--- config.mk ---
export PLATFORM = asap7
export DESIGN_NAME = cobertura_ctrl_flat
export DESIGN_NICKNAME = d
export VERILOG_FILES = /design/src/rtl/cobertura_pkg.sv /design/src/rtl/cobertura_if.sv /design/src/rtl/cobertura_painel.sv /design/src/rtl/cobertura_ctrl.sv /design/src/flat_wrapper.sv
export SDC_FILE = /design/constraint.sdc
export NUM_CORES = 1
export LEC_CHECK = 0
export ABC_AREA = 1
export BUFFER_PORTS_ARGS = -buffer_cell BUFx2_ASAP7_75t_R
export CAP_MARGIN = 15
export CORE_UTILIZATION = 40
export CORNER = TC
export CTS_BUF_LIST = BUFx4_ASAP7_75t_R BUFx8_ASAP7_75t_R
export CTS_CLUSTER_SIZE = 25
export DETAILED_ROUTE_END_ITERATION = 10
export MAX_ROUTING_LAYER = M5
export SYNTH_ARGS = -nofsm -noshare
export SYNTH_HDL_FRONTEND = slang
export SYNTH_HIERARCHICAL = 1
export SYNTH_MINIMUM_KEEP_SIZE = 0
export SYNTH_SLANG_ARGS = --single-unit
--- constraint.sdc ---
# times in ps, capacitances in fF
create_clock -name clk -period 320 [get_ports clk]
set_clock_uncertainty 15 [all_clocks]
set_input_delay 0 -clock clk [delete_from_list [all_inputs] [get_ports clk]]
set_output_delay 0 -clock clk [all_outputs]
set_load 5 [all_outputs]
--- src/rtl/cobertura_pkg.sv ---
// Shared types and constants for the motorised roof controller.
package cobertura_pkg;

  typedef enum logic [1:0] {
    PARADO   = 2'd0,
    ABRINDO  = 2'd1,
    FECHANDO = 2'd2,
    ERRO     = 2'd3
  } painel_state_t;

  localparam logic [1:0] MODO_AUTO   = 2'd0;
  localparam logic [1:0] MODO_ABRE   = 2'd1;
  localparam logic [1:0] MODO_FECHA  = 2'd2;
  localparam logic [1:0] MODO_SEGURA = 2'd3;

endpackage

--- src/rtl/cobertura_if.sv ---
// Sensor, limit-switch and motor-command bundle between the field side and the controller.
interface cobertura_if #(
  parameter int N_PAINEIS = 2
);
  logic                 luz;
  logic                 umidade;
  logic [1:0]           modo;
  logic [N_PAINEIS-1:0] fd;
  logic [N_PAINEIS-1:0] fe;
  logic                 clr_erro;
  logic [N_PAINEIS-1:0] abrir;
  logic [N_PAINEIS-1:0] fechar;
  logic [N_PAINEIS-1:0] erro;

  modport master (
    output luz, umidade, modo, fd, fe, clr_erro,
    input  abrir, fechar, erro
  );

  modport slave (
    input  luz, umidade, modo, fd, fe, clr_erro,
    output abrir, fechar, erro
  );
endinterface

--- src/rtl/cobertura_painel.sv ---
// One roof panel: motion FSM with a run timer that turns a stalled motion into a fault.
module cobertura_painel
  import cobertura_pkg::*;
#(
  parameter int TIMEOUT = 16
) (
  input  logic clk,
  input  logic rst,
  input  logic quer_abrir_i,
  input  logic quer_fechar_i,
  input  logic fd_i,
  input  logic fe_i,
  input  logic clr_erro_i,
  output logic abrir_o,
  output logic fechar_o,
  output logic erro_o
);
  localparam int TW = $clog2(TIMEOUT);
  localparam logic [TW-1:0] TIMER_MAX = TW'(TIMEOUT - 1);

  painel_state_t state_q, state_d;
  logic [TW-1:0] timer_q, timer_d;
  logic          abrir_q, fechar_q, erro_q;
  logic          falha_s;

  assign falha_s = fd_i & fe_i;

  // Next-state logic; checks are ordered fault > limit > command withdrawn > timeout.
  always_comb begin
    state_d = state_q;
    case (state_q)
      PARADO: begin
        if (falha_s)                     state_d = ERRO;
        else if (quer_fechar_i && !fe_i) state_d = FECHANDO;
        else if (quer_abrir_i && !fd_i)  state_d = ABRINDO;
        else                             state_d = PARADO;
      end
      ABRINDO: begin
        if (falha_s)                  state_d = ERRO;
        else if (fd_i)                state_d = PARADO;
        else if (!quer_abrir_i)       state_d = PARADO;
        else if (timer_q == TIMER_MAX) state_d = ERRO;
        else                          state_d = ABRINDO;
      end
      FECHANDO: begin
        if (falha_s)                  state_d = ERRO;
        else if (fe_i)                state_d = PARADO;
        else if (!quer_fechar_i)      state_d = PARADO;
        else if (timer_q == TIMER_MAX) state_d = ERRO;
        else                          state_d = FECHANDO;
      end
      ERRO: begin
        if (clr_erro_i && !falha_s) state_d = PARADO;
        else                        state_d = ERRO;
      end
      default: state_d = PARADO;
    endcase
  end

  // Motions always start from PARADO, so a state change into a motion state is an entry.
  always_comb begin
    timer_d = '0;
    if ((state_d == ABRINDO || state_d == FECHANDO) && state_d == state_q) begin
      timer_d = timer_q + TW'(1'b1);
    end else begin
      timer_d = '0;
    end
  end

  // State, timer and output registers; outputs decode the next state so they line up with it.
  always_ff @(posedge clk) begin
    if (rst) begin
      state_q  <= PARADO;
      timer_q  <= '0;
      abrir_q  <= 1'b0;
      fechar_q <= 1'b0;
      erro_q   <= 1'b0;
    end else begin
      state_q  <= state_d;
      timer_q  <= timer_d;
      abrir_q  <= (state_d == ABRINDO);
      fechar_q <= (state_d == FECHANDO);
      erro_q   <= (state_d == ERRO);
    end
  end

  assign abrir_o  = abrir_q;
  assign fechar_o = fechar_q;
  assign erro_o   = erro_q;

endmodule

--- src/rtl/cobertura_ctrl.sv ---
// Roof controller top: debounces light/rain sensors, decodes the operator mode and drives N panels.
module cobertura_ctrl
  import cobertura_pkg::*;
#(
  parameter int N_PAINEIS = 2,
  parameter int DEBOUNCE  = 4,
  parameter int TIMEOUT   = 16
) (
  input  logic        clk,
  input  logic        rst,
  cobertura_if.slave  bus
);
  localparam int DW = (DEBOUNCE > 1) ? $clog2(DEBOUNCE) : 1;
  localparam logic [DW-1:0] CNT_MAX = DW'(DEBOUNCE - 1);

  logic          luz_f_q, luz_f_d, umidade_f_q, umidade_f_d;
  logic [DW-1:0] luz_cnt_q, luz_cnt_d, umidade_cnt_q, umidade_cnt_d;
  logic          quer_abrir, quer_fechar;
  logic [N_PAINEIS-1:0] abrir_s, fechar_s, erro_s;

  // Returns {next filtered value, next counter}; any sample equal to the filtered value restarts the count.
  function automatic logic [DW:0] debounce_step(input logic raw, input logic filt,
                                                input logic [DW-1:0] cnt);
    if (raw == filt) begin
      return {filt, {DW{1'b0}}};
    end else if (cnt == CNT_MAX) begin
      return {raw, {DW{1'b0}}};
    end else begin
      return {filt, cnt + DW'(1'b1)};
    end
  endfunction

  // Debounce next-state for both sensors.
  always_comb begin
    {luz_f_d, luz_cnt_d}         = debounce_step(bus.luz, luz_f_q, luz_cnt_q);
    {umidade_f_d, umidade_cnt_d} = debounce_step(bus.umidade, umidade_f_q, umidade_cnt_q);
  end

  // Filtered sensors come out of reset as bright and wet so the roof closes first.
  always_ff @(posedge clk) begin
    if (rst) begin
      luz_f_q       <= 1'b1;
      umidade_f_q   <= 1'b1;
      luz_cnt_q     <= '0;
      umidade_cnt_q <= '0;
    end else begin
      luz_f_q       <= luz_f_d;
      umidade_f_q   <= umidade_f_d;
      luz_cnt_q     <= luz_cnt_d;
      umidade_cnt_q <= umidade_cnt_d;
    end
  end

  // Command decode shared by every panel; rain alone forces closing in auto.
  always_comb begin
    quer_abrir  = 1'b0;
    quer_fechar = 1'b0;
    case (bus.modo)
      MODO_AUTO: begin
        quer_abrir  = ~luz_f_q & ~umidade_f_q;
        quer_fechar = luz_f_q | umidade_f_q;
      end
      MODO_ABRE:   quer_abrir  = 1'b1;
      MODO_FECHA:  quer_fechar = 1'b1;
      MODO_SEGURA: begin
        quer_abrir  = 1'b0;
        quer_fechar = 1'b0;
      end
      default: begin
        quer_abrir  = 1'b0;
        quer_fechar = 1'b0;
      end
    endcase
  end

  for (genvar i = 0; i < N_PAINEIS; i++) begin : g_painel
    cobertura_painel #(.TIMEOUT(TIMEOUT)) u_painel (
      .clk           (clk),
      .rst           (rst),
      .quer_abrir_i  (quer_abrir),
      .quer_fechar_i (quer_fechar),
      .fd_i          (bus.fd[i]),
      .fe_i          (bus.fe[i]),
      .clr_erro_i    (bus.clr_erro),
      .abrir_o       (abrir_s[i]),
      .fechar_o      (fechar_s[i]),
      .erro_o        (erro_s[i])
    );
  end

  assign bus.abrir  = abrir_s;
  assign bus.fechar = fechar_s;
  assign bus.erro   = erro_s;

endmodule
--- src/flat_wrapper.sv ---
// flat-port wrapper written by rule: the top's interface ports become plain ports
module cobertura_ctrl_flat import cobertura_pkg::*;
#(
  parameter int N_PAINEIS = 2,
  parameter int DEBOUNCE  = 4,
  parameter int TIMEOUT   = 16
)
  (clk, rst, bus_luz, bus_umidade, bus_modo, bus_fd, bus_fe, bus_clr_erro, bus_abrir, bus_fechar, bus_erro);
  cobertura_if #(.N_PAINEIS(N_PAINEIS)) bus_i ();
  input  logic clk;
  input  logic rst;
  input wire logic [$bits(bus_i.luz)-1:0] bus_luz;
  input wire logic [$bits(bus_i.umidade)-1:0] bus_umidade;
  input wire logic [$bits(bus_i.modo)-1:0] bus_modo;
  input wire logic [$bits(bus_i.fd)-1:0] bus_fd;
  input wire logic [$bits(bus_i.fe)-1:0] bus_fe;
  input wire logic [$bits(bus_i.clr_erro)-1:0] bus_clr_erro;
  output wire logic [$bits(bus_i.abrir)-1:0] bus_abrir;
  output wire logic [$bits(bus_i.fechar)-1:0] bus_fechar;
  output wire logic [$bits(bus_i.erro)-1:0] bus_erro;
  assign bus_i.luz = bus_luz;
  assign bus_i.umidade = bus_umidade;
  assign bus_i.modo = bus_modo;
  assign bus_i.fd = bus_fd;
  assign bus_i.fe = bus_fe;
  assign bus_i.clr_erro = bus_clr_erro;
  assign bus_abrir = bus_i.abrir;
  assign bus_fechar = bus_i.fechar;
  assign bus_erro = bus_i.erro;
  cobertura_ctrl #(.N_PAINEIS(N_PAINEIS), .DEBOUNCE(DEBOUNCE), .TIMEOUT(TIMEOUT)) u_core (.clk(clk), .rst(rst), .bus(bus_i));
endmodule
--- asap7_excerpts/config.mk ---
# Excerpt of asap7/config.mk
# The design's config.mk overrides what is set with ?=.
export DONT_USE_CELLS          = *x1p*_ASAP7* *xp*_ASAP7*
export DONT_USE_CELLS          += SDF* ICG*
export IO_PLACER_H             ?= M4
export IO_PLACER_V             ?= M5
export MIN_ROUTING_LAYER       ?= M2
export MIN_CLK_ROUTING_LAYER   ?= M4
export MAX_ROUTING_LAYER       ?= M7
--- asap7_excerpts/tech.lef ---
# Excerpt of asap7/lef/asap7_tech_1x_201209.lef
LAYER M2
  TYPE ROUTING ;
  DIRECTION HORIZONTAL ;
  WIDTH 0.018 ;
  PITCH 0.045 0.036 ;
END M2
LAYER M3
  TYPE ROUTING ;
  DIRECTION VERTICAL ;
  PITCH 0.036 ;
  WIDTH 0.018 ;
END M3
LAYER M4
  TYPE ROUTING ;
  DIRECTION HORIZONTAL ;
  PITCH 0.048 ;
  WIDTH 0.024 ;
END M4
LAYER M5
  TYPE ROUTING ;
  DIRECTION VERTICAL ;
  PITCH 0.048 ;
  WIDTH 0.024 ;
END M5
LAYER M6
  TYPE ROUTING ;
  DIRECTION HORIZONTAL ;
  PITCH 0.064 ;
  WIDTH 0.032 ;
END M6
LAYER M7
  TYPE ROUTING ;
  DIRECTION VERTICAL ;
  PITCH 0.064 ;
  WIDTH 0.032 ;
  TYPE ROUTING ;
  DIRECTION VERTICAL ;
END M7
# Excerpt of asap7/lef/asap7sc7p5t_28_R_1x_220121a.lef
SITE asap7sc7p5t
  CLASS CORE ;
  SIZE 0.054 BY 0.270 ;
END asap7sc7p5t
--- asap7_excerpts/setRC.tcl ---
# Excerpt of asap7/setRC.tcl
# Resistance in kohm and capacitance in fF, per um of wire. Final timing uses extracted values instead.
set_layer_rc -layer M2 -resistance 4.62311E-02 -capacitance 1.84542E-01
set_layer_rc -layer M3 -resistance 3.63251E-02 -capacitance 1.53955E-01
set_layer_rc -layer M4 -resistance 2.03083E-02 -capacitance 1.89434E-01
set_layer_rc -layer M5 -resistance 1.93005E-02 -capacitance 1.71593E-01
set_layer_rc -layer M6 -resistance 1.18619E-02 -capacitance 1.76146E-01
set_layer_rc -layer M7 -resistance 1.25311E-02 -capacitance 1.47030E-01
set_wire_rc -signal -resistance 3.23151E-02 -capacitance 1.73323E-01
set_wire_rc -clock -resistance 5.13971E-02 -capacitance 1.44549E-01
--- asap7_excerpts/cells.lib ---
/* Excerpt of the cell library that the flow read, with its values unchanged. It holds, for a
   selection of cell families, the type with the most total area after synthesis of run 1. It also
   covers part of the worst setup path after synthesis of run 1. Some of that path's arcs have their
   delay table, with only the index points near the path's slews and loads. Of an arc's conditions,
   only those that set its delay on the path are kept. All files have the units and conditions of
   the first. Other cells, attributes and tables are omitted. */
/* asap7/lib/NLDM/asap7sc7p5t_AO_RVT_TT_nldm_211120.lib.gz */
library (asap7sc7p5t_AO_RVT_TT_nldm_211120) {
  delay_model : table_lookup;
  capacitive_load_unit (1,ff);
  leakage_power_unit : "1pW";
  time_unit : "1ps";
  voltage_unit : "1V";
  nom_temperature : 25;
  nom_voltage : 0.7;
  operating_conditions (PVT_0P7V_25C) {
    process : 1;
    temperature : 25;
    voltage : 0.7;
  }
  lu_table_template (delay_template_7x7_x1) {
    variable_1 : input_net_transition;
    variable_2 : total_output_net_capacitance;
  }
  cell (AOI21x1_ASAP7_75t_R) {
    area : 0.11664;
    leakage_power () {
      value : 126.959;
    }
    pin (Y) {
      direction : output;
      function : "(!A1 * !B) + (!A2 * !B)";
      max_capacitance : 23.04;
      timing () {
        related_pin : "B";
        timing_sense : negative_unate;
        timing_type : combinational;
        when : "(A1 * !A2)";
        cell_fall (delay_template_7x7_x1) {
          index_1 ("20, 40");
          index_2 ("2.88, 5.76");
          values ( \
            "17.3159, 24.5138", \
            "23.159, 31.7754" \
          );
        }
      }
    }
    pin (A1) {
      direction : input;
      capacitance : 1.11252;
    }
    pin (A2) {
      direction : input;
      capacitance : 0.963289;
    }
    pin (B) {
      direction : input;
      capacitance : 1.13437;
    }
  }
}
/* asap7/lib/NLDM/asap7sc7p5t_INVBUF_RVT_TT_nldm_220122.lib.gz */
library (asap7sc7p5t_INVBUF_RVT_TT_nldm_211120) {
  lu_table_template (delay_template_7x7_x1) {
    variable_1 : input_net_transition;
    variable_2 : total_output_net_capacitance;
  }
  cell (INVx1_ASAP7_75t_R) {
    area : 0.04374;
    leakage_power () {
      value : 51.1588;
    }
    pin (Y) {
      direction : output;
      function : "!A";
      max_capacitance : 46.08;
      timing () {
        related_pin : "A";
        timing_sense : negative_unate;
        timing_type : combinational;
        cell_rise (delay_template_7x7_x1) {
          index_1 ("10, 20");
          index_2 ("0.72, 1.44");
          values ( \
            "8.69936, 11.6159", \
            "11.5932, 15.2686" \
          );
        }
      }
    }
    pin (A) {
      direction : input;
      capacitance : 0.619928;
    }
  }
}
/* asap7/lib/NLDM/asap7sc7p5t_OA_RVT_TT_nldm_211120.lib.gz */
library (asap7sc7p5t_OA_RVT_TT_nldm_211120) {
  lu_table_template (delay_template_7x7_x1) {
    variable_1 : input_net_transition;
    variable_2 : total_output_net_capacitance;
  }
  cell (OA21x2_ASAP7_75t_R) {
    area : 0.10206;
    pin (Y) {
      direction : output;
      function : "(A1 * B) + (A2 * B)";
      max_capacitance : 92.16;
      timing () {
        related_pin : "A1";
        timing_sense : positive_unate;
        timing_type : combinational;
        cell_fall (delay_template_7x7_x1) {
          index_1 ("5, 10, 20");
          index_2 ("1.44, 2.88");
          values ( \
            "23.8591, 27.3456", \
            "25.1168, 28.5936", \
            "27.6404, 31.1131" \
          );
        }
      }
    }
    pin (A1) {
      direction : input;
      capacitance : 0.554684;
    }
    pin (A2) {
      direction : input;
      capacitance : 0.584891;
    }
    pin (B) {
      direction : input;
      capacitance : 0.572654;
    }
  }
  cell (OAI21x1_ASAP7_75t_R) {
    area : 0.11664;
    leakage_power () {
      value : 140.085;
    }
    pin (Y) {
      direction : output;
      function : "(!A1 * !A2) + (!B)";
      max_capacitance : 46.08;
    }
    pin (A1) {
      direction : input;
      capacitance : 1.1124;
    }
    pin (A2) {
      direction : input;
      capacitance : 0.952497;
    }
    pin (B) {
      direction : input;
      capacitance : 1.25069;
    }
  }
}
/* asap7/lib/NLDM/asap7sc7p5t_SEQ_RVT_TT_nldm_220123.lib */
library (asap7sc7p5t_SEQ_RVT_TT_nldm_220123) {
  lu_table_template (delay_template_7x7) {
    variable_1 : input_net_transition;
    variable_2 : total_output_net_capacitance;
  }
  cell (DFFHQNx1_ASAP7_75t_R) {
    area : 0.2916;
    leakage_power () {
      value : 229.737;
    }
    pin (QN) {
      direction : output;
      function : "IQN";
      max_capacitance : 46.08;
      timing () {
        related_pin : "CLK";
        timing_sense : non_unate;
        timing_type : rising_edge;
        cell_fall (delay_template_7x7) {
          index_1 ("5, 10");
          index_2 ("1.44, 2.88");
          values ( \
            "50.6291, 58.9449", \
            "52.3665, 60.6831" \
          );
        }
      }
    }
    pin (CLK) {
      direction : input;
      capacitance : 0.474736;
    }
    pin (D) {
      direction : input;
      capacitance : 0.558822;
    }
    ff (IQN,IQNN) {
      clocked_on : "CLK";
      next_state : "!D";
    }
  }
}
/* asap7/lib/NLDM/asap7sc7p5t_SIMPLE_RVT_TT_nldm_211120.lib.gz */
library (asap7sc7p5t_SIMPLE_RVT_TT_nldm_211120) {
  lu_table_template (delay_template_7x7_x1) {
    variable_1 : input_net_transition;
    variable_2 : total_output_net_capacitance;
  }
  cell (AND2x2_ASAP7_75t_R) {
    area : 0.08748;
    pin (Y) {
      direction : output;
      function : "(A * B)";
      max_capacitance : 92.16;
      timing () {
        related_pin : "A";
        timing_sense : positive_unate;
        timing_type : combinational;
        cell_fall (delay_template_7x7_x1) {
          index_1 ("20, 40");
          index_2 ("1.44, 2.88, 5.76");
          values ( \
            "25.4196, 28.5315, 33.8085", \
            "32.0602, 35.2617, 40.5906" \
          );
        }
      }
    }
    pin (A) {
      direction : input;
      capacitance : 0.483326;
    }
    pin (B) {
      direction : input;
      capacitance : 0.526322;
    }
  }
  cell (NOR3x1_ASAP7_75t_R) {
    area : 0.16038;
    leakage_power () {
      value : 93.686;
    }
    pin (Y) {
      direction : output;
      function : "(!A * !B * !C)";
      max_capacitance : 46.08;
      timing () {
        related_pin : "A";
        timing_sense : negative_unate;
        timing_type : combinational;
        cell_rise (delay_template_7x7_x1) {
          index_1 ("10, 20, 40");
          index_2 ("0.72, 1.44, 2.88, 5.76");
          values ( \
            "10.5101, 13.5807, 19.3412, 30.7649", \
            "12.9069, 16.4381, 22.2232, 33.7218", \
            "16.1271, 20.5141, 27.8923, 39.7806" \
          );
        }
      }
    }
    pin (A) {
      direction : input;
      capacitance : 1.31584;
    }
    pin (B) {
      direction : input;
      capacitance : 1.27821;
    }
    pin (C) {
      direction : input;
      capacitance : 1.2352;
    }
  }
}
After elaboration in Yosys (flattened, before gate mapping)
Index checks and enable logic that the tools add are counted.

Logic and storage cells: 103. Register bits after elaboration: 24. Output and inout bits: 6.

Mux-type cells: 28. Bitwise logic cells: 10. Add/sub/neg operators: 4. Reduce and logical (&&, ||, !) cells: 25. Equal/unequal tests: 22.

Operators by type and width (count): two-way mux 2 bit (20); == test 2 bit, second input constant (11); one-hot mux 2 bit (4 select lines) (2); == test 2 x 1 -> 1 bit, second input constant (5); adder 4 x 1 -> 4 bit, second input constant (2); == test 4 bit, second input constant (2); logical AND 1 bit (8); zero test 1 bit (6); zero test 2 bit (3); inverter 1 bit (6); OR reduction 3 bit (2); adder 2 x 1 -> 2 bit, second input constant (2); == test 2 bit (2); two-way mux 1 bit (4); one-hot mux 1 bit (2 select lines) (2); AND reduction 2 bit (2); OR reduction 2 bit (2); bitwise AND 1 bit (3); == test 1 bit (2); logical OR 1 bit (2); bitwise OR 1 bit (1).

Logic depth before layout (Yosys ltp)
Gate-level depths: netlist of run 1.

Word-level depth: 13. Depth in mapped cells: 10.

By module
The synthesis of run 1 kept the hierarchy.

Modules (own cells, without submodules): cobertura_painel (times used 2, cells each 61, area each 7.669 µm²); cobertura_ctrl (times used 1, cells each 31, area each 4.636 µm²).

Worst setup path before layout of run 1
Ideal clock, no wire load.

Path type: flip-flop to flip-flop. From: register u_core.umidade_f_q. To: register u_core.g_painel[0].u_painel.timer_q[0]. Cell stages (with the launch flop): 10. Slack: 42.9 ps. Period minus slack after synthesis: 277.1 ps. Arrival: 240.7 ps. Path through: DFFHQNx1 > AND2x2 > OA21x2 > INVx1 > NOR2x1 > OAI21x1 > NOR2x2 > NOR3x1 > AOI21x1 > NOR3x1.

Longest elaborated chain between the ends: 13. Elaborated cells between the ends (all ways): 24.

RTL lines: start: declaration (line cobertura_ctrl.sv:16) `logic luz_f_q, luz_f_d, umidade_f_q, umidade_f_d;`; start signal: assignment (line cobertura_ctrl.sv:48) `umidade_f_q <= umidade_f_d;`; inverter 1 bit (*) (line cobertura_ctrl.sv:60) `quer_abrir = ~luz_f_q & ~umidade_f_q;`; bitwise AND 1 bit (*) (line cobertura_ctrl.sv:60); one-hot mux 1 bit (2 select lines) (*) (line cobertura_ctrl.sv:58) `case (bus.modo)`; net u_core.quer_abrir (line cobertura_ctrl.sv:18) `logic quer_abrir, quer_fechar;`; logical AND 1 bit (line cobertura_painel.sv:35) `else if (quer_abrir_i && !fd_i) state_d = ABRINDO;`; two-way mux 1 bit (line cobertura_painel.sv:35); two-way mux 2 bit (line cobertura_painel.sv:34) `else if (quer_fechar_i && !fe_i) state_d = FECHANDO;`; two-way mux 2 bit (line cobertura_painel.sv:33) `if (falha_s) state_d = ERRO;`; one-hot mux 2 bit (4 select lines) (*) (line cobertura_painel.sv:31) `case (state_q)`; == test 2 x 1 -> 1 bit or == test 2 bit (tied branches) (line cobertura_painel.sv:63) `if ((state_d == ABRINDO || state_d == FECHANDO) && state_d == state_q) begin`; logical OR 1 bit (line cobertura_painel.sv:63); logical AND 1 bit (*) (line cobertura_painel.sv:63); inverter 1 bit (no source line) (*); OR reduction 2 bit (no source line) (*); end signal: assignment (line cobertura_painel.sv:80) `timer_q <= timer_d;`; end: declaration (line cobertura_painel.sv:22) `logic [TW-1:0] timer_q, timer_d;`.

Mark *: on every way through the listed nets, which the timed path passes. The rest lies on a longest branch. A chain may end at the register's enable or synchronous reset.

Worst setup path after layout of run 1
From: register u_core.luz_f_q. To: register u_core.g_painel[1].u_painel.timer_q[3].

Longest elaborated chain between the ends: 13. Elaborated cells between the ends (all ways): 24.

RTL lines: start: declaration (line cobertura_ctrl.sv:16); start signal: assignment (line cobertura_ctrl.sv:47) `luz_f_q <= luz_f_d;`; inverter 1 bit (*) (line cobertura_ctrl.sv:60); bitwise AND 1 bit (*) (line cobertura_ctrl.sv:60); one-hot mux 1 bit (2 select lines) (*) (line cobertura_ctrl.sv:58); net u_core.quer_abrir (line cobertura_ctrl.sv:18); logical AND 1 bit (line cobertura_painel.sv:35); two-way mux 1 bit (line cobertura_painel.sv:35); two-way mux 2 bit (line cobertura_painel.sv:34); two-way mux 2 bit (line cobertura_painel.sv:33); one-hot mux 2 bit (4 select lines) (*) (line cobertura_painel.sv:31); == test 2 x 1 -> 1 bit or == test 2 bit (tied branches) (line cobertura_painel.sv:63); logical OR 1 bit (line cobertura_painel.sv:63); logical AND 1 bit (*) (line cobertura_painel.sv:63); inverter 1 bit (no source line) (*); OR reduction 2 bit (no source line) (*); end signal: assignment (line cobertura_painel.sv:80); end: declaration (line cobertura_painel.sv:22).

Marked as above.

Use of the excerpt's cells after synthesis of run 1
Instances and area: DFFHQNx1 (count 24, area 6.998 µm²); NOR3x1 (count 16, area 2.566 µm²); OAI21x1 (count 12, area 1.400 µm²); INVx1 (count 27, area 1.181 µm²); AOI21x1 (count 7, area 0.816 µm²); AND2x2 (count 9, area 0.787 µm²); OA21x2 (count 3, area 0.306 µm²); other types (12) (count 55, area 5.919 µm²); total (count 153, area 19.975 µm²).

Cell delays on the worst setup path before layout of run 1
Ideal clock, no wire load.

Path type: flip-flop to flip-flop. Launch clock arrival: 0.0 ps.

Arcs: DFFHQNx1 (timing arc CLK->QN, edge in and out rise->fall, slew at the input 0.0 ps, output load 2.46 fF, cell delay 54.8 ps); AND2x2 (timing arc A->Y, edge in and out fall->fall, slew at the input 32.0 ps, output load 1.52 fF, cell delay 29.6 ps); OA21x2 (timing arc A1->Y, edge in and out fall->fall, slew at the input 10.8 ps, output load 1.24 fF, cell delay 24.8 ps); INVx1 (timing arc A->Y, edge in and out fall->rise, slew at the input 10.7 ps, output load 1.02 fF, cell delay 10.1 ps); NOR2x1 (timing arc B->Y, edge in and out rise->fall, slew at the input 12.3 ps, output load 1.97 fF, cell delay 14.1 ps); OAI21x1 (timing arc A2->Y, edge in and out fall->rise, slew at the input 18.2 ps, output load 3.66 fF, cell delay 25.4 ps); NOR2x2 (timing arc B->Y, edge in and out rise->fall, slew at the input 39.4 ps, output load 2.50 fF, cell delay 18.5 ps); NOR3x1 (timing arc A->Y, edge in and out fall->rise, slew at the input 19.1 ps, output load 2.63 fF, cell delay 21.0 ps); AOI21x1 (timing arc B->Y, edge in and out rise->fall, slew at the input 31.6 ps, output load 5.25 fF, cell delay 27.3 ps); NOR3x1 (timing arc A->Y, edge in and out fall->rise, slew at the input 39.8 ps, output load 0.56 fF, cell delay 15.1 ps).

Arrival: 240.7 ps. Data required time: 283.6 ps. Slack: 42.9 ps.

==> results of run 1 <==
## area by class of cell
type	instances	area [µm²]
Fill cell	247	22.9
Multi-Input combinational cell	99	11.6
Sequential cell	24	7.00
Timing Repair Buffer	35	2.55
Tap cell	50	1.46
Inverter	30	1.36
Clock buffer	4	0.481
## worst max path at each step
stage	start	endpoint	slack [ps]	cells past startpoint
floorplan	u_core/umidade_f_q	u_core/g_painel[0].u_painel/timer_q[0]	43	9
global placement	u_core/umidade_f_q	u_core/g_painel[1].u_painel/timer_q[1]	29	9
detailed placement	u_core/umidade_f_q	u_core/g_painel[1].u_painel/timer_q[3]	26	9
CTS	u_core/luz_f_q	u_core/g_painel[1].u_painel/timer_q[3]	25	9
global route	u_core/umidade_f_q	u_core/g_painel[1].u_painel/timer_q[1]	14	9
finish	u_core/luz_f_q	u_core/g_painel[1].u_painel/timer_q[3]	26	9
## metrics by stage
step | worst slack, ps | utilization, % | hold WS [ps]
2_1_floorplan | 42.9 | - | -17.6
3_3_place_gp | 28.8 | 47.7 | 17.9
3_5_place_dp | 26.3 | 47.7 | 18.7
4_1_cts | 25.3 | 51.6 | 5.57
5_1_grt | 13.7 | 51.6 | 9.41
6_report | 26.3 | 51.6 | 6.29
## cell families (layout without fill, tap and decap cells)
logic type	after synthesis	in the layout	synth area share (%)
and+or+nand+nor	69	69	39.0
buffers and inverters	30	69	6.79
DFF	24	24	35.0
AOI/OAI and AO/OA	22	22	12.6
xor gates and xnor gates	8	8	6.57
## report_power, final
group	internal, W	switching, W	total (W)	leakage (nW)
combinational	0.0000189	0.0000270	0.0000460	12.9
sequential	0.0000944	0.00000478	0.0000992	5.32
clock	0.0000275	0.0000272	0.0000547	0.597
total	0.000141	0.0000590	0.000200	18.8
## placed cells by master, fill, tap and decap left out, types with 3 or more instances in the layout
cell type and instances:
NAND2x2 4, BUFx2 35, XNOR2x2 4, INVx1 27, NOR2x2 4, DFFHQNx1 24, BUFx4 3, AOI21x1 7
NOR3x1 16, NOR2x1 26, INVx2 3, OAI21x1 12, OA21x2 3, AND2x2 9
## registers in the layout, indices dropped and copies added (netlist names)
register and count:
u_core/g_painel.u_painel/abrir_o 2, u_core/g_painel.u_painel/erro_o 2, u_core/g_painel.u_painel/fechar_o 2, u_core/g_painel.u_painel/state_q 4
u_core/g_painel.u_painel/timer_q 8, u_core/luz_cnt_q 2, u_core/luz_f_q 1, u_core/umidade_cnt_q 2
u_core/umidade_f_q 1
## per-layer routing
| layer | part of all wire, % | vias up |
|---|---|---|
| M2 | 41 | 626 |
| M6 | 0 | 0 |
| M7 | 0 | - |
| M1 | - | 545 |
| M5 | 2.8 | 0 |
| M4 | 7.1 | 9 |
| M3 | 48 | 40 |
## critical path, delay by kind of cell (launching register included)
family                 cells  cell delay [ps]
flip-flops                 1               65
AND/OR/NAND/NOR            5              105
AO/OA/AOI/OAI              3               83
buffers and inverters      1               11
==> flow_summary.toml, run 1 <==
[clock_network]
cts.sinks = 24
cts_tree = "built"
clock_path_buffers = 2
cts_buffers = 3
cts_setup_buffers = 0
hold_buffers = 19
cts_root_buf = "BUFx4"
h-tree-depth = 1
cts.clk_slew.worst_paths_ps = 26
cts_resized = 0
clk_latency_ps = 54

[timing]
post-route-period-util_pct = 91.8
post-route-min-period_ps = 294
slew_headroom_pct = 81.3
setup_violations = 0
fin_setup_tns_ps = 0
rsz0062_at_grt = "no"
worst_pin_slew_ps = 59.8
hold_viol_final = 0
max_clock_freq_mhz = 3400
slew_violations = 0

[critical_path]
crit_slowest_cell = "DFFHQNx1"
reg2reg_to = "u_core/g_painel[1].u_painel/timer_q[3]"
endpoint_kind = "register"
cpMostUsedCell = "NOR3x1"
rrSetupSlack_ps = 26
worstPathArrival_ps = 320
path_cells = "AND2x2 -> OA21x2 -> INVx1 -> NOR2x1 -> OAI21x1 -> NOR2x2 -> NOR3x1 -> AOI21x1 -> NOR3x1"
max_stage_delay_ps = 65
rr_worst_depth = 9
start_kind = "register"
critical_path_class = "reg -> reg"
worstPathMaxFanout = 4
cp.required_ps = 346
rr_startpoint = "u_core/luz_f_q"

[synth]
synth_cell_types = 19
ys_seq_area_share_pct = 35.0
post-synth-top-count-cell = "INVx1"
yosys_register_bits = 24
yosys_warnings = 35
syn_area_per_cell_um2 = 0.131
yosysTopAreaCellShare_pct = 35.0
synthArstFlopShare_pct = 0
syn_inst = 153
syn_nets = 164
yosys-top-cells-count = "27 x INVx1, 26 x NOR2x1, 24 x DFFHQNx1"
synthesis.area_um2 = 20.0
yosys-top-cells-area = "DFFHQNx1 35%, NOR3x1 13%, NOR2x1 11%"
yosys.area.top_type = "DFFHQNx1"
ys.flop_type = "DFFHQNx1"

[floorplanning]
core_um2 = 47.4
die_h_um = 9.07
fp.dieArea_um2 = 82.2
rows = 25
io_pins = 17
die_w_um = 9.07
start_util_pct = 42.2

[power]
leakage_nw = 18.8
p_total_w = 0.000200
power_density_nw_per_um2 = 8170
ir_worst_vdd_mv = 1.63

[detailed_routing]
via_count = 1220
wl_m2_um = 117
initialDrtViolationCount = 9
wire_per_inst_um = 1.17
route.m4.wl_um = 20
avgViaCountPerCell = 5.04
drc = 0
drt_wl_total_um = 282
drtPass1Iterations = 2
dr_wl_m3_um = 136
antenna_left = 0

[global_routing]
grt_max_degree = 14
m4_usage_pct = 1.71
grt_overflow = 0
m2_usage_pct = 10.5
grt_util_all_layers_pct = 6.34
first_global_vias = 1243
grt_pass1_wl_um = 503
grt_busiest_layer = "M2"
use_m3_pct = 9.78

[worst_hold_path]
min_from = "bus_fd[0]"
whs_path_depth = 6
hold_path_end = "u_core/g_painel[0].u_painel/state_q[1]"
min-delay-path-class = "in -> reg"

[cells_and_area]
drive_gt1_share_pct = 37.5
stdcell_area_um2 = 24.5
antennaDiodeCount = 0
layout.cells.non_filler = 242
area_delta_synth_final_pct = 22.5
nets = 204

[status]
status = "finished clean"

[placed_design]
place_area_um2 = 22.6
finalWeightedCongestion = 0.566
dp_cells = 219
hpwl_um = 227
io_buffers = 16

[flow_run]
drv_cap = 0
No activity file was read; power rests on OpenSTA's default activity.
==> run 2, diff against run 1 <==
--- a/config.mk
+++ b/config.mk
@@ -5,7 +5,6 @@
 export SDC_FILE = /design/constraint.sdc
 export NUM_CORES = 1
 export LEC_CHECK = 0
-export ABC_AREA = 1
 export BUFFER_PORTS_ARGS = -buffer_cell BUFx2_ASAP7_75t_R
 export CAP_MARGIN = 15
 export CORE_UTILIZATION = 40
==> run 2 against run 1 <==
Compared with the run above: first-iteration DRC count grew 89%; hold slack lost 0.49 ps; total power shrank 4.0%; register-to-register slack lost 5 ps; largest power group unchanged; critical endpoint is now u_core/g_painel[1].u_painel/state_q[0]; count of clock-buffer cells in the layout is the same; area after synthesis shrank 13%.
==> flow_summary.toml, run 2 <==
[flow_run]
drv_cap = 0

[cells_and_area]
drive_gt1_share_pct = 48.2
area_delta_synth_final_pct = 24.7
layout_commonest_cell = "BUFx2"
regArea_um2 = 7.00
final.fill_count = 226
regMostFlops = "u_core/g_painel.u_painel/timer_q"
antennaDiodeCount = 0
top_regs = "u_core/g_painel.u_painel/timer_q (8), u_core/g_painel.u_painel/state_q (4)"
multi_input_area_um2 = 9.37
mostFrequentLayoutCells = "33 x BUFx2, 24 x DFFHQNx1, 20 x INVx1"
layout.cells.non_filler = 214
largest_register_ffs = 8
nets = 178

[synth]
ys_seq_area_share_pct = 40.3
synthesis.area_um2 = 17.4
synthArstFlopShare_pct = 0
syn_area_per_cell_um2 = 0.135
syn_nets = 140
post-synth-top-count-cell = "DFFHQNx1"
syn_inst = 129
ys.flop_type = "DFFHQNx1"
synth_cell_types = 26
yosys-top-cells-count = "24 x DFFHQNx1, 20 x INVx1, 9 x OA21x2"
yosys_warnings = 35
yosysTopAreaCellShare_pct = 40.3
yosys_register_bits = 24
yosys.area.top_type = "DFFHQNx1"
yosys-top-cells-area = "DFFHQNx1 40%, OA21x2 5.3%, INVx1 5.0%"

[detailed_routing]
via_count = 1147
wl_m2_um = 115
avgViaCountPerCell = 5.36
route.m4.wl_um = 13
dr_wl_m3_um = 115
drtPass1Iterations = 2
wire_per_inst_um = 1.18
antenna_left = 0
drc = 0
initialDrtViolationCount = 17
drt_wl_total_um = 253

[status]
status = "finished clean"

[placed_design]
dp_cells = 193
io_buffers = 16
finalWeightedCongestion = 0.535
hpwl_um = 202

[critical_path]
path_delay_family = "compound AO/OA/AOI/OAI gates"
rrSetupSlack_ps = 21
cp.required_ps = 348
critPathBufInv = 3
endpoint_kind = "register"
worstPathMaxFanout = 3
worstPathArrival_ps = 327
cp.depth = 8
crit_slowest_cell = "DFFHQNx1"
start_kind = "register"
rr_worst_depth = 8
rr_startpoint = "u_core/umidade_f_q"
critical_path_class = "reg -> reg"
cpMostUsedCell = "OA21x2"
max_stage_delay_ps = 71
path_cells = "NAND2x1 -> OA21x2 -> INVx1 -> OA21x2 -> OA33x2 -> AO31x2 -> BUFx2 -> INVx2"
reg2reg_to = "u_core/g_painel[1].u_painel/state_q[0]"

[floorplanning]
start_util_pct = 41.0
core_um2 = 42.3
io_pins = 17
die_w_um = 8.59
rows = 24
fp.dieArea_um2 = 73.8
die_h_um = 8.59

[timing]
setup_violations = 0
rsz0062_at_grt = "no"
post-route-period-util_pct = 93.5
slew_headroom_pct = 84.1
slew_violations = 0
hold_viol_final = 0
post-route-min-period_ps = 299
max_clock_freq_mhz = 3340
fin_setup_tns_ps = 0
worst_pin_slew_ps = 50.7

[clock_network]
cts_root_buf = "BUFx4"
cts_resized = 0
clk_latency_ps = 54
cts_buffers = 3
cts_tree = "built"
clock_path_buffers = 2
h-tree-depth = 1
cts.sinks = 24
cts.clk_slew.worst_paths_ps = 26

[global_routing]
grt_util_all_layers_pct = 6.08
first_global_vias = 1122
grt_pass1_wl_um = 457
grt_max_degree = 14
grt_overflow = 0

[worst_hold_path]
min_from = "bus_fd[1]"
min-delay-path-class = "in -> reg"
hold_path_end = "u_core/g_painel[1].u_painel/abrir_o"
whs_path_depth = 5

[power]
power_density_nw_per_um2 = 8860
ir_worst_vdd_mv = 1.74
leakage_nw = 18.1
-- run 2: cell types whose count changed in the layout (fill, tap and decap cells not counted), moves of 5 or more --
cell and delta:
NOR2x1 -22, NOR3x1 -16, AND3x2 +8, AND2x2 -7, INVx1 -7, OA21x2 +6
OAI21x1 -6, NAND2x1 +5
-- run 2: layout make-up --
class	count	area share, %
flip-flops and latches	24	32.3
multi-input cells	83	43.3
clock buffers	4	2.22
repair buffers	33	11.1
inverters	22	4.58
well taps	48	6.46
-- run 2: worst max path at each step --
stage / startpoint / endpoint / slack [ps]
6_report: u_core/umidade_f_q / u_core/g_painel[1].u_painel/state_q[0] / 21
5_1_grt: u_core/umidade_f_q / u_core/g_painel[1].u_painel/state_q[0] / 11
4_1_cts: u_core/umidade_f_q / u_core/g_painel[1].u_painel/state_q[0] / 20
3_5_place_dp: u_core/umidade_f_q / u_core/g_painel[0].u_painel/fechar_o / 36
3_3_place_gp: u_core/umidade_f_q / u_core/g_painel[1].u_painel/abrir_o / 37
2_1_floorplan: u_core/luz_f_q / u_core/g_painel[0].u_painel/fechar_o / 47
-- run 2: report_power, final --
| part | switching [W] | internal [W] | leakage (nW) |
|---|---|---|---|
| combinational | 0.0000207 | 0.0000193 | 12.2 |
| sequential | 0.00000408 | 0.0000941 | 5.31 |
| clock | 0.0000260 | 0.0000275 | 0.597 |
| total | 0.0000508 | 0.000141 | 18.1 |
-- run 2: cells by family (layout without fill, tap and decap cells) --
group / after synthesis / after routing / synth area share, %
buffers and inverters: 22 / 59 / 5.71
flip-flops: 24 / 24 / 40.3
AO/OA/AOI/OAI: 28 / 28 / 18.9
XOR/XNOR: 6 / 6 / 5.88
AND/OR/NAND/NOR: 49 / 49 / 29.2
-- run 2: through the flow --
stage	worst slack (ps)	hold WS (ps)	utilization [%]	power, W	area, µm²
after floorplan	47.1	-9.27	-	0.000131	17.4
after global placement	36.9	19.1	47.1	0.000138	19.9
after detailed placement	35.9	19.3	47.1	0.000139	19.9
after CTS	20.3	4.76	51.1	0.000193	21.7
after global routing	11.3	5.86	51.1	0.000198	21.7
final	20.9	5.80	51.1	0.000192	21.7
-- run 2: layer usage --
layer	track usage (%)	part of all wire [%]
M7	-	0
M6	-	0
M3	8.52	45
M4	2.14	5.1
M2	10.5	45
M5	1.67	3.2
-- run 2: worst min-delay path: stages --
cell	delay, ps
BUFx2	21
NOR2x1	12
OA33x2	21
AO31x2	26
NOR2x2	9
-- run 2: what timing repair did --
| action | CTS | global route |
|---|---|---|
| setup buffers | 0 | 0 |
| hold endpoints to repair | 24 | 0 |
| setup endpoints to repair | 0 | 0 |
| hold buffers | 17 | 0 |
==> run 3, diff against run 2 <==
--- a/config.mk
+++ b/config.mk
@@ -6,13 +6,16 @@
 export NUM_CORES = 1
 export LEC_CHECK = 0
 export BUFFER_PORTS_ARGS = -buffer_cell BUFx2_ASAP7_75t_R
-export CAP_MARGIN = 15
-export CORE_UTILIZATION = 40
+export CAP_MARGIN = 20
+export CELL_PAD_IN_SITES_DETAIL_PLACEMENT = 1
+export CELL_PAD_IN_SITES_GLOBAL_PLACEMENT = 2
+export CORE_UTILIZATION = 39
 export CORNER = TC
 export CTS_BUF_LIST = BUFx4_ASAP7_75t_R BUFx8_ASAP7_75t_R
 export CTS_CLUSTER_SIZE = 25
 export DETAILED_ROUTE_END_ITERATION = 10
 export MAX_ROUTING_LAYER = M5
+export PLACE_DENSITY = 0.8
 export SYNTH_ARGS = -nofsm -noshare
 export SYNTH_HDL_FRONTEND = slang
 export SYNTH_HIERARCHICAL = 1
==> run 3 against run 2 <==
Compared with the run above: via count rose by 3.9%; sequential power about the same; total power shrank 5.2%; first-iteration DRC count rose by 100%; utilization decreased by 1.4 points; die area is 2.0% higher; register-to-register slack better by 2 ps; non-clock buffer count shrank 1; critical path depth stayed put; global-route usage increased by 0.94 points.
==> flow_summary.toml, run 3 (same netlist as run 2, synthesis figures left out) <==
[detailed_routing]
antenna_left = 0
via_count = 1192
avgViaCountPerCell = 5.62
wire_per_inst_um = 1.43
drtPass1Iterations = 2
initialDrtViolationCount = 34
drc = 0
drt_wl_total_um = 303

[global_routing]
grt_pass1_wl_um = 532
first_global_vias = 1258
grt_util_all_layers_pct = 7.02
grt_overflow = 0
grt_max_degree = 13

[power]
leakage_nw = 17.7
ir_worst_vdd_mv = 1.61
power_density_nw_per_um2 = 8490
p_total_w = 0.000182

[flow_run]
drv_cap = 0

[cells_and_area]
final.fill_count = 308
mostFrequentLayoutCells = "32 x BUFx2, 24 x DFFHQNx1, 20 x INVx1"
layout.cells.non_filler = 212
multi_input_area_um2 = 9.37
layout_commonest_cell = "BUFx2"
area_delta_synth_final_pct = 23.3
top_regs = "u_core/g_painel.u_painel/timer_q (8), u_core/g_painel.u_painel/state_q (4)"
stdcell_area_um2 = 21.4
largest_register_ffs = 8
regMostFlops = "u_core/g_painel.u_painel/timer_q"
antennaDiodeCount = 0
regArea_um2 = 7.00
nets = 177
drive_gt1_share_pct = 47.6

[floorplanning]
fp.dieArea_um2 = 75.2
die_w_um = 8.67
io_pins = 17
start_util_pct = 40.3
core_um2 = 43.0
die_h_um = 8.67
rows = 24

[clock_network]
clock_path_buffers = 2
h-tree-depth = 1
clk_latency_ps = 54
cts.clk_slew.worst_paths_ps = 26
cts_root_buf = "BUFx4"
cts.sinks = 24
cts_setup_buffers = 0
cts_buffers = 3
cts_tree = "built"

[placed_design]
place_area_um2 = 19.9
hpwl_um = 239
finalWeightedCongestion = 0.495
io_buffers = 16
post-place-ws_ps = 33.4
dp_cells = 193

[timing]
fin_setup_tns_ps = 0
max_clock_freq_mhz = 3360
timing.final.ws_setup_ps = 22.5
hold_viol_final = 0
worst_pin_slew_ps = 52.5
slew_headroom_pct = 83.6
setup_violations = 0
rsz0062_at_grt = "no"
post-route-min-period_ps = 298
post-route-period-util_pct = 93.0
slew_violations = 0

[worst_hold_path]
whs_path_depth = 5
min-delay-path-class = "in -> reg"
min_from = "bus_fd[1]"
hold_path_end = "u_core/g_painel[1].u_painel/abrir_o"

[critical_path]
start_kind = "register"
endpoint_kind = "register"
cp.required_ps = 349
rr_startpoint = "u_core/luz_f_q"
critical_path_class = "reg -> reg"
rr_worst_depth = 8
rrSetupSlack_ps = 22
reg2reg_to = "u_core/g_painel[1].u_painel/state_q[0]"
worstPathArrival_ps = 326
worstPathMaxFanout = 3

[status]
status = "finished clean"
==> run 3: changes by cell type in the layout (fill, tap and decap cells not counted) <==
cell   previous run  this run
BUFx8             1         0
BUFx2            33        32
==> run 3: what timing repair did <==
item / CTS / global route
hold buffers: 16 / 0
gates resized for setup: 0 / 0
hold endpoints to repair: 24 / 0
==> run 3: where the power goes <==
group          switching, W  total (W)  leakage (nW)  internal (W)
registers        0.00000419  0.0000983          5.31     0.0000941
logic             0.0000212  0.0000405          12.0     0.0000192
clock network     0.0000258  0.0000430         0.358     0.0000172
total             0.0000512   0.000182          17.7      0.000131
==> run 3: area by class of cell <==
class | instances | area share [%]
multi-input combinational | 83 | 43.8
sequential | 24 | 32.7
timing repair buffer | 32 | 10.9
tap | 48 | 6.54
inverter | 22 | 4.63
clock buffer | 3 | 1.43
==> run 3: critical path, cell delays in order (launching register included) <==
cell and delay (ps):
DFFHQNx1 71, NAND2x1 25, OA21x2 27, INVx1 12
OA21x2 30, OA33x2 46, AO31x2 30, BUFx2 24
INVx2 6
==> run 3: routing by layer <==
metal  share of wire, %  vias to the layer above  routed length (µm)  GRT usage, %
M7                    0                        -                   0             -
M6                    0                        0                   0             -
M5                  3.0                        0                   9          1.92
M4                  4.3                       11                  13          1.57
M3                   51                       34                 155          11.1
M2                   41                      648                 125          11.6
M1                    -                      499                   -             -
==> run 3: how the worst max path moves through the flow <==
stage                        from                                     end  slack [ps]
2_1_floorplan      u_core/luz_f_q    u_core/g_painel[0].u_painel/fechar_o          47
3_3_place_gp   u_core/umidade_f_q    u_core/g_painel[0].u_painel/fechar_o          38
3_5_place_dp       u_core/luz_f_q    u_core/g_painel[1].u_painel/fechar_o          33
4_1_cts        u_core/umidade_f_q  u_core/g_painel[1].u_painel/state_q[0]          23
5_1_grt        u_core/umidade_f_q  u_core/g_painel[1].u_painel/state_q[0]          13
6_report           u_core/luz_f_q  u_core/g_painel[1].u_painel/state_q[0]          22
==> run 3: stage by stage <==
| stage | hold WS [ps] | util [%] |
|---|---|---|
| after CTS | 5.48 | 49.7 |
| after global placement | 19.4 | 46.3 |
| final | 6.39 | 49.7 |
| after detailed placement | 19.8 | 46.3 |
| after global routing | 7.46 | 49.7 |
| after floorplan | -9.27 | - |
